[config.mk]
export PLATFORM = asap7
export DESIGN_NAME = alu_writeback_stage
export DESIGN_NICKNAME = d
export VERILOG_FILES = /design/src/rtl/alu_writeback_stage.sv
export SDC_FILE = /design/constraint.sdc
export NUM_CORES = 1
export LEC_CHECK = 0
export BUFFER_PORTS_ARGS = -buffer_cell BUFx2_ASAP7_75t_R
export CORE_MARGIN = 1
export CORE_UTILIZATION = 42
export CORNER = BC
export CTS_BUF_LIST = BUFx4_ASAP7_75t_R
export CTS_CLUSTER_DIAMETER = 20
export DETAILED_ROUTE_END_ITERATION = 12
export PLACE_DENSITY = 0.61
export SLEW_MARGIN = 5
export SYNTH_ARGS = -nofsm -noshare
export SYNTH_HDL_FRONTEND = slang
export SYNTH_SLANG_ARGS = --single-unit
export TNS_END_PERCENT = 20
[constraint.sdc]
# times in ps, capacitances in fF
create_clock -name clk -period 420 [get_ports clk]
set_input_delay 21 -clock clk [delete_from_list [all_inputs] [get_ports clk]]
set_output_delay 21 -clock clk [all_outputs]
set_load 2 [all_outputs]
[src/rtl/alu_writeback_stage.sv]
//------------------------------------------------------------------------------
// Module   : alu_writeback_stage
// Brief    : In-order writeback queue behind the ALU with flag commit,
//            flag view for the ALU and result forwarding for pending entries.
// Revision : 1.0 - initial release
//------------------------------------------------------------------------------
`default_nettype none

module alu_writeback_stage #(
    parameter int DEPTH = 2,
    parameter int RA_W  = 5
) (
    input  logic                     clk,
    input  logic                     rst_n,
    input  logic                     ex_valid,
    output logic                     ex_ready,
    input  logic [31:0]              ex_result,
    input  logic [7:0]               ex_flags,
    input  logic [RA_W-1:0]          ex_rd,
    input  logic                     ex_wr_reg,
    input  logic                     ex_wr_flags,
    input  logic                     flush,
    input  logic                     wb_grant,
    output logic                     rf_we,
    output logic [RA_W-1:0]          rf_waddr,
    output logic [31:0]              rf_wdata,
    output logic [7:0]               flags_q,
    output logic [7:0]               flags_view,
    input  logic [RA_W-1:0]          fwd_rs,
    output logic                     fwd_hit,
    output logic [31:0]              fwd_data,
    output logic [$clog2(DEPTH):0]   pending
);

    localparam int PTR_W = $clog2(DEPTH);
    localparam int CNT_W = PTR_W + 1;
    localparam logic [CNT_W-1:0] c_depth = CNT_W'(DEPTH);

    logic [31:0]      r_result   [DEPTH];
    logic [7:0]       r_flags    [DEPTH];
    logic [RA_W-1:0]  r_rd       [DEPTH];
    logic             r_wr_reg   [DEPTH];
    logic             r_wr_flags [DEPTH];

    logic [PTR_W-1:0] r_head;
    logic [PTR_W-1:0] r_tail;
    logic [CNT_W-1:0] r_count;
    logic [7:0]       r_flags_q;

    logic             w_head_valid;
    logic             w_head_writes_reg;
    logic             w_accept;
    logic             w_retire;
    logic [PTR_W-1:0] w_idx;
    logic             w_fwd_hit;
    logic [31:0]      w_fwd_data;
    logic [7:0]       w_flags_view;

    assign ex_ready          = (r_count < c_depth);
    assign w_head_valid      = (r_count != '0);
    assign w_head_writes_reg = r_wr_reg[r_head] && (r_rd[r_head] != '0);
    assign w_accept          = ex_valid && ex_ready && !flush;
    assign w_retire          = w_head_valid && !flush && (wb_grant || !w_head_writes_reg);

    assign rf_we      = w_head_valid && w_head_writes_reg && wb_grant && !flush;
    assign rf_waddr   = r_rd[r_head];
    assign rf_wdata   = r_result[r_head];
    assign flags_q    = r_flags_q;
    assign flags_view = w_flags_view;
    assign fwd_hit    = w_fwd_hit;
    assign fwd_data   = w_fwd_data;
    assign pending    = r_count;

    // Walk entries oldest to youngest so the youngest match wins.
    always_comb begin
        w_idx        = r_head;
        w_fwd_hit    = 1'b0;
        w_fwd_data   = 32'h0;
        w_flags_view = r_flags_q;
        for (int k = 0; k < DEPTH; k++) begin
            w_idx = r_head + PTR_W'(k);
            if (CNT_W'(k) < r_count) begin
                if (r_wr_flags[w_idx]) begin
                    w_flags_view = r_flags[w_idx];
                end
                if ((fwd_rs != '0) && r_wr_reg[w_idx] && (r_rd[w_idx] == fwd_rs)) begin
                    w_fwd_hit  = 1'b1;
                    w_fwd_data = r_result[w_idx];
                end
            end
        end
    end

    always_ff @(posedge clk or negedge rst_n) begin
        if (!rst_n) begin
            r_head    <= '0;
            r_tail    <= '0;
            r_count   <= '0;
            r_flags_q <= 8'h00;
        end else if (flush) begin
            r_head  <= '0;
            r_tail  <= '0;
            r_count <= '0;
        end else begin
            if (w_accept) begin
                r_tail <= r_tail + 1'b1;
            end
            if (w_retire) begin
                r_head <= r_head + 1'b1;
                if (r_wr_flags[r_head]) begin
                    r_flags_q <= r_flags[r_head];
                end
            end
            case ({w_accept, w_retire})
                2'b10:   r_count <= r_count + 1'b1;
                2'b01:   r_count <= r_count - 1'b1;
                default: r_count <= r_count;
            endcase
        end
    end

    // Payload storage needs no reset; validity is carried by the count.
    always_ff @(posedge clk) begin
        if (w_accept) begin
            r_result[r_tail]   <= ex_result;
            r_flags[r_tail]    <= ex_flags;
            r_rd[r_tail]       <= ex_rd;
            r_wr_reg[r_tail]   <= ex_wr_reg;
            r_wr_flags[r_tail] <= ex_wr_flags;
        end
    end

endmodule

`default_nettype wire

======== Word-level counts from Yosys, hierarchy flattened ========
Memories as Yosys holds them, arrays and structs flattened.
Cells that the tools add are included.
word-level totals
  flip-flop bits (word level) ............. 12
  memory bits (writable) .................. 94
  output and inout port bits .............. 90
  memories ................................ 5
memories
  memory      depth  width  rd ports  clocked after memory_dff  wr ports  line  RTL
  r_result    2      32     2         0                         1         39    logic [31:0] r_result [DEPTH];
  r_flags     2      8      2         0                         1         40    logic [7:0] r_flags [DEPTH];
  r_rd        2      5      2         0                         1         41    logic [RA_W-1:0] r_rd [DEPTH];
  r_wr_flags  2      1      2         0                         1         43    logic r_wr_flags [DEPTH];
  r_wr_reg    2      1      2         0                         1         42    logic r_wr_reg [DEPTH];
cells by class
  $add $sub $neg .......................... 4
  order comparisons ....................... 3
  equality and inequality tests ........... 4
  multiplexer cells ....................... 20
  bitwise logic cells ..................... 1
  reduce and logical (&&, ||, !) cells .... 22
operators by type and width
  operator                                                                      number
  32-bit two-way mux                                                            4
  8-bit two-way mux                                                             4
  1-bit logical AND                                                             12
  5-bit == test                                                                 2
  1-bit two-way mux                                                             10
  5-bit nonzero test                                                            2
  2-bit nonzero test                                                            3
  1-bit by 2-bit less-than comparator with 1-bit output (first input constant)  2
  2-bit one-hot mux with 2 select lines                                         1
  3-bit nonzero test                                                            1
  1-bit adder (second input constant)                                           2
  2-bit by 1-bit adder with 2-bit output (second input constant)                1
  2-bit by 1-bit == test with 1-bit output (second input constant)              1
  2-bit == test (second input constant)                                         1
  1-bit zero test                                                               2
  2-bit less-than comparator (second input constant)                            1
  2-bit two-way mux                                                             1
  2-bit AND reduction                                                           1
  2-bit by 1-bit subtractor with 2-bit output (second input constant)           1
  1-bit logical OR                                                              1
  1-bit inverter                                                                1

======== Depth between registers and ports, before layout ========
Gate-level depths: netlist of run 1.
An unclocked memory read counts as a cell.
  depth after elaboration ................. 9
  depth in mapped cells ................... 9

======== Least setup slack after synthesis of run 1 ========
Ideal clock, no wire load.
  path type ............................... register to output
  start point ............................. register r_head
  end point ............................... output fwd_data[10]
  data arrival time ....................... 217.2 ps
  slack ................................... 181.8 ps
  stages on the path, launching flop included .. 9
  buffers on the path ..................... 2
  path through ............................ DFFASRHQNx1 -> AND2x2 -> AO21x1 -> XOR2x2 -> AND4x1 -> BUFx3 -> BUFx2 -> AND4x1 -> AO21x2
between the ends
  word-level cells in the longest chain between the ends .. 7
  elaborated cells on any way between the ends .. 14
  classes of those cells .................. add/sub: 1; eq/ne: 2; mux: 4; reduce/logical: 4; memory: 3
ends and longest elaborated chain
  what                                                                   line  RTL
  start: declaration                                                     45    logic [PTR_W-1:0] r_head;
  start signal: assignment                                               109   r_head <= r_head + 1'b1;
  memory read 2 x 5 bit / memory read 2 x 1 bit (equally long branches)  n/a
  5-bit == test / 1-bit logical AND (equally long branches)              86    if ((fwd_rs != '0) && r_wr_reg[w_idx] && (r_rd[w_idx] == fwd_rs)) begin
  1-bit logical AND                                                      86
  32-bit two-way mux                                                     86
  32-bit two-way mux                                                     82    if (CNT_W'(k) < r_count) begin
  32-bit two-way mux                                                     86
  32-bit two-way mux *                                                   82
  end: declaration                                                       31    output logic [31:0] fwd_data,
Mark *: on every way between the ends. The rest lies on a longest branch, timed or not.

======== Worst setup path after layout of run 1 ========
  start point ............................. register r_head
  end point ............................... output fwd_data[12]
Same word-level chain as after synthesis.

==> metrics, run 1 <==
multi-input logic area=52.8 sq um; die outline area=284 sq um; CP Class=flop to output port; Die H=16.9 um; M2 wire length=877 um; Slew headroom=33.8%; Final Setup Violations=0; slowest CP cell=DFFASRHQNx1; slew of the pin with the lowest slew margin=212 ps; Layout fillers=1241; Port Buffer Count=146; Clock Skew=4.64 ps; CTS Root Cell=BUFx4; most frequent cells in the layout=BUFx2, NAND2x1, AO21x1, DFFHQNx1, INVx1; number of DRC markers in iteration 0=116; pre-CTS setup slack=66.8 ps; fin crit period=386 ps; n_diodes=0; worst setup margin=33.9 ps; Yosys reg bits=106; M3 routed WL=999 um; Ys Warns=1; Power Dens Cells=14200 mW/mm^2; CTS buffer count=9; Cell Rows=54; first-pass GRT wire length=3.33 mm; fin nets=1065; Largest regs=r_result (64), r_flags (16), r_rd (10); status=completed; post-cts resize count=0; Tcrit/Tclk final=91.9%; Most flops, register=r_result; vias in the first global route=6941; Distinct cells, synth=33; CTS sink count=106; sequential fraction of the synthesis area=34.4%; Core ar.=216 sq um; Overall Global Routing Usage=9.00%; routed vias=7357; Switch Pwr=563 uW; VDD IR max=3360 uV; Worst-Skew Late Latency=50 ps; worst-path cell chain=INVx3 > BUFx3 > AO21x2 > XOR2x1 > AND4x2 > NAND2x2 > AO21x2 > BUFx2; Reg clk slew, reported paths=23 ps; delay-heaviest family, CP=simple AND/OR/NAND/NOR gates; share of cells above drive strength 1=44.3%; CP max FO=32; Fin. Hold Viols=0; CP endpoint kind=output port; routed wl M4=157 um; syn avg cell area=0.118 sq um; fmax=2590 MHz; wire length per cell=1.89 um; Reg power frac=40.8%; largest net degree at the start of global routing=64; Hold Crit Class=input pin to async pin; max_cap viols=0; Vias per Instance=6.57; P&R area growth vs syn=20.2%; FF+latch area=32.0 sq um; Setup TNS=0 ps; placer congestion estimate=0.540; Switching Share=35.5%; DRC=0; HPWL after DPL=1.45 mm; starting density of the core=43.0%; grt total ovfl=0; Internal Power=1020 uW; total I/O pin count=147; max reg flops=64; drt total wl=2.11 mm; Slew Limit Fails=0; CP arrival=365 ps; CP max stage delay=59 ps; Synth Instances=789; Bufs on Longest Clock Path=2; antenna viol nets, final=0; synthesized cell area=92.8 sq um; CP required=399 ps; Die X=16.9 um; Most common cell on crit path=AO21x2; First-pass DRT Iterations=4; Max H-tree Level=3; crit path buf inv count=3; RSZ-0062 raised after global routing=false; part of the power in the clock network=12.1%; leakage power=0.0703 uW; CP startpoint kind=flop; commonest non-fill, non-tap cell in the layout=BUFx2; CTS tree=done; Comb power frac=47.1%
## area by class of cell
type	instances	share of cell area (%)
tie	12	0.470
timing repair buffer	258	17.1
clock inverter	4	0.235
tap	108	2.82
multi-input combinational	560	47.3
clock buffer	11	1.01
inverter	61	2.42
sequential	106	28.6
## worst paths after layout
check	start	endpoint	slack [ps]	cells past startpoint
setup / recovery	r_head	fwd_data[12]	34	8
hold / removal	rst_n	pending[1]	4	4
hold reg to reg	r_wr_flags[1]	r_wr_flags[1]	47	2
min in group clk	ex_result[5]	r_result[0][5]	6	4
max in group asynchronous	rst_n	flags_q[7]	399	4
setup reg to reg	r_head	flags_q[4]	138	7
## worst reg2reg max path, stage delays in order (launching register included)
cell         delay [ps]
DFFASRHQNx1          59
BUFx3                44
AND2x4               33
AO211x2              16
AO21x2               24
AND2x2               28
NAND2x1              40
OA21x2               26
## kinds of logic after synthesis
logic type | share of synthesized area (%)
flops | 34.4
compound gates | 23.6
buf+inv | 8.70
simple gates | 31.0
xor+xnor | 2.17
other cells | 0.0471
## power groups by stage
stage | sequential (uW) | clock [uW] | combinational, uW
after detailed placement | 663 | 0 | 723
after CTS | 649 | 196 | 746
after global routing | 655 | 204 | 782
final | 647 | 191 | 746
after floorplan | 653 | 0 | 601
after global placement | 664 | 0 | 723
## cell usage after synthesis
library cell  count  area share [%]
AND2x2           58             5.5
AND2x4            1            0.16
AND3x1           35             3.3
AND4x1           35             3.8
AND4x2            2            0.25
AND5x1            1            0.13
AO211x2           1            0.25
AO21x1          122              11
AO21x2           35             3.8
AO221x1           1            0.16
AO22x1            1            0.14
AOI21x1           2            0.25
BUFx2            45             3.5
BUFx3             3            0.28
BUFx4f            2            0.25
BUFx6f           11             1.7
DFFASRHQNx1      12             4.9
DFFHQNx1         94              30
INVx1            60             2.8
INVx3             1           0.079
NAND2x1         126              12
NAND2x2           1            0.16
NOR2x1           54             5.1
NOR3x1            2            0.35
OA211x2           8             1.0
OA21x2           59             6.5
OR2x2             2            0.19
OR3x1             1           0.094
OR5x1             1            0.13
TIEHIx1           1           0.047
XNOR2x2           3            0.52
XOR2x1            6             1.1
XOR2x2            3            0.52
## through the flow
step | hold WS [ps] | total power, uW | cells | util, % | cell area [sq um]
final | 4.01 | 1580 | 1120 | 51.7 | 112
after global routing | 2.81 | 1640 | 1120 | 51.7 | 112
after CTS | 3.40 | 1590 | 1119 | 51.7 | 111
after detailed placement | 24.9 | 1390 | 1004 | 47.7 | 103
after global placement | 24.9 | 1390 | 1004 | 47.7 | 103
after floorplan | 4.10 | 1250 | 800 | - | 93.3
## routing by layer
layer / share of wire (%) / GRT usage (%)
M2: 41 / 21.2
M3: 47 / 17.8
M4: 7.4 / 2.38
M5: 3.7 / 2.53
M6: 0 / 0
M7: 0 / 0
## repair_timing
| action | in CTS | in global routing |
|---|---|---|
| hold endpoints to repair | 110 | 0 |
| setup endpoints to repair | 0 | 32 |
| hold buffers | 100 | 0 |
| setup buffers | 0 | 1 |
No activity file was read; power rests on OpenSTA's default activity.
==> inputs of run 2 (changes only) <==
--- a/config.mk
+++ b/config.mk
@@ -9,7 +9,7 @@
 export CORE_MARGIN = 1
 export CORE_UTILIZATION = 42
 export CORNER = BC
-export CTS_BUF_LIST = BUFx4_ASAP7_75t_R
+export CTS_BUF_LIST = BUFx16f_ASAP7_75t_R
 export CTS_CLUSTER_DIAMETER = 20
 export DETAILED_ROUTE_END_ITERATION = 12
 export PLACE_DENSITY = 0.61
==> metrics, run 2 (same netlist as run 1, synthesis figures left out) <==
status=completed (unchanged); RSZ-0062 raised after global routing=false (unchanged); slowest CP cell=DFFASRHQNx1 (unchanged); Comb power frac=42.3% (was 47.1%); first-pass GRT wire length=3.29 mm (was 3.33 mm); WHS=4.30 ps (was 4.01 ps); Core ar.=216 sq um (unchanged); Fin. Hold Viols=0 (unchanged); Port Buffer Count=146 (unchanged); Layout fillers=1227 (was 1241); First-pass DRT Iterations=4 (unchanged); Max H-tree Level=3 (unchanged); HPWL after DPL=1.45 mm (unchanged); Most flops, register=r_result (unchanged); M3 routed WL=980 um (was 999 um); CTS buffer count=9 (unchanged); routed vias=7129 (was 7357); M2 wire length=885 um (was 877 um); part of the power in the clock network=20.0% (was 12.1%); P&R area growth vs syn=18.2% (was 20.2%); Reg clk slew, reported paths=15 ps (was 23 ps); CP arrival=374 ps (was 365 ps); wire length per cell=1.96 um (was 1.89 um); starting density of the core=43.0% (unchanged); Largest regs=r_result (64), r_flags (16), r_rd (10) (unchanged); CTS Root Cell=BUFx16f (was BUFx4); Worst-Skew Late Latency=40 ps (was 50 ps); total I/O pin count=147 (unchanged); Reg power frac=37.7% (was 40.8%); Final Setup Violations=0 (unchanged); CP max stage delay=76 ps (was 59 ps); share of cells above drive strength 1=41.1% (was 44.3%); CP endpoint kind=output port (unchanged); hold_buf cts=50 (was 100); Slew Limit Fails=0 (unchanged); Bufs on Longest Clock Path=2 (unchanged); most frequent cells in the layout=BUFx2, NAND2x1, AO21x1, DFFHQNx1, INVx1 (unchanged); n_diodes=0 (unchanged); Die X=16.9 um (unchanged); Tcrit/Tclk final=94.1% (was 91.9%); drt total wl=2.09 mm (was 2.11 mm); CP max FO=32 (unchanged); max_cap viols=0 (unchanged); largest net degree at the start of global routing=64 (unchanged); leakage power=0.0701 uW (was 0.0703 uW); CP required=399 ps (about the same); antenna viol nets, final=0 (unchanged); worst-path cell chain=INVx3 > BUFx3 > AO21x2 > XOR2x1 > AND4x2 > NAND2x2 > AO21x2 > BUFx2 (unchanged); uppermost layer routed=M5 (unchanged); placer congestion estimate=0.540 (unchanged); vias in the first global route=6741 (was 6941); Slew headroom=40.8% (was 33.8%); CP startpoint kind=flop (unchanged); routed wl M4=146 um (was 157 um); slew of the pin with the lowest slew margin=190 ps (was 212 ps); grt total ovfl=0 (unchanged); VDD IR max=3760 uV (was 3360 uV); die outline area=284 sq um (unchanged); Die H=16.9 um (unchanged); fin nets=1014 (was 1065); Post-CTS Setup Inserts=0 (unchanged); commonest non-fill, non-tap cell in the layout=BUFx2 (unchanged); CTS tree=done (unchanged); max reg flops=64 (unchanged); Power Dens Cells=15800 mW/mm^2 (was 14200 mW/mm^2); Clock Skew=4.94 ps (was 4.64 ps); CP Class=flop to output port (unchanged); Cell Rows=54 (unchanged); Switching Share=33.6% (was 35.5%); Overall Global Routing Usage=8.96% (was 9.00%); total power=1730 uW (was 1580 uW); Switch Pwr=583 uW (was 563 uW); Hold Crit Class=input pin to flop (was input pin to async pin); CTS sink count=106 (unchanged); Vias per Instance=6.67 (was 6.57); post-cts resize count=0 (unchanged); DRC=0 (unchanged); number of DRC markers in iteration 0=127 (was 116); fin crit period=395 ps (was 386 ps); fmax=2530 MHz (was 2590 MHz); Most common cell on crit path=AO21x2 (unchanged); Internal Power=1150 uW (was 1020 uW); Setup TNS=0 ps (unchanged)
run 2: worst max-delay path: cells and delay by family (launching register included):
family	cells	cell delay [ps]
AND/OR/NAND/NOR	2	89
buffers and inverters	3	81
flip-flops	1	76
AO/OA/AOI/OAI	2	57
XOR/XNOR	1	15
run 2: area by class of cell:
cell class	instances	area (sq um)	area share [%]
Timing Repair Buffer	207	15.4	14.0
Multi-Input combinational cell	560	52.8	48.1
Tap cell	108	3.15	2.87
Sequential cell	106	32.0	29.1
Inverter	61	2.70	2.46
Clock inverter	6	0.350	0.319
Tie cell	12	0.525	0.478
Clock buffer	9	2.89	2.63
run 2: power groups by stage:
| stage | Clock [uW] | Combinational, uW | Sequential [uW] |
|---|---|---|---|
| 2_1_floorplan | 0 | 601 | 653 |
| 3_3_place_gp | 0 | 723 | 664 |
| 3_5_place_dp | 0 | 723 | 663 |
| 4_1_cts | 352 | 736 | 655 |
| 5_1_grt | 361 | 770 | 661 |
| 6_report | 346 | 733 | 654 |
run 2: worst paths after layout:
| path | startpoint | to | slack, ps | cells after the start |
|---|---|---|---|---|
| max in group asynchronous | rst_n | flags_q[7] | 398 | 3 |
| worst max register to register | r_head | flags_q[4] | 114 | 7 |
| min in group asynchronous | rst_n | r_tail | 5 | 3 |
| worst min register to register | r_wr_flags[1] | r_wr_flags[1] | 47 | 2 |
| worst min-delay path | flush | pending[1] | 4 | 3 |
| worst max-delay path | r_head | fwd_data[12] | 25 | 8 |
run 2: routing by layer:
layer / GRT usage (%) / vias to the layer above
M6: 0 / 0
M1: - / 2923
M7: 0 / -
M5: 2.67 / 0
M2: 21.2 / 3787
M3: 17.5 / 325
M4: 2.38 / 94
run 2: per-stage QoR:
stage / instances / worst slack, ps / utilization, % / cell area (sq um)
finish: 1069 / 24.8 / 50.9 / 110
global route: 1069 / 3.76 / 50.9 / 110
CTS: 1069 / 21.9 / 50.9 / 110
detailed placement: 1004 / 66.8 / 47.7 / 103
global placement: 1004 / 63.7 / 47.7 / 103
floorplan: 800 / 182 / - / 93.3
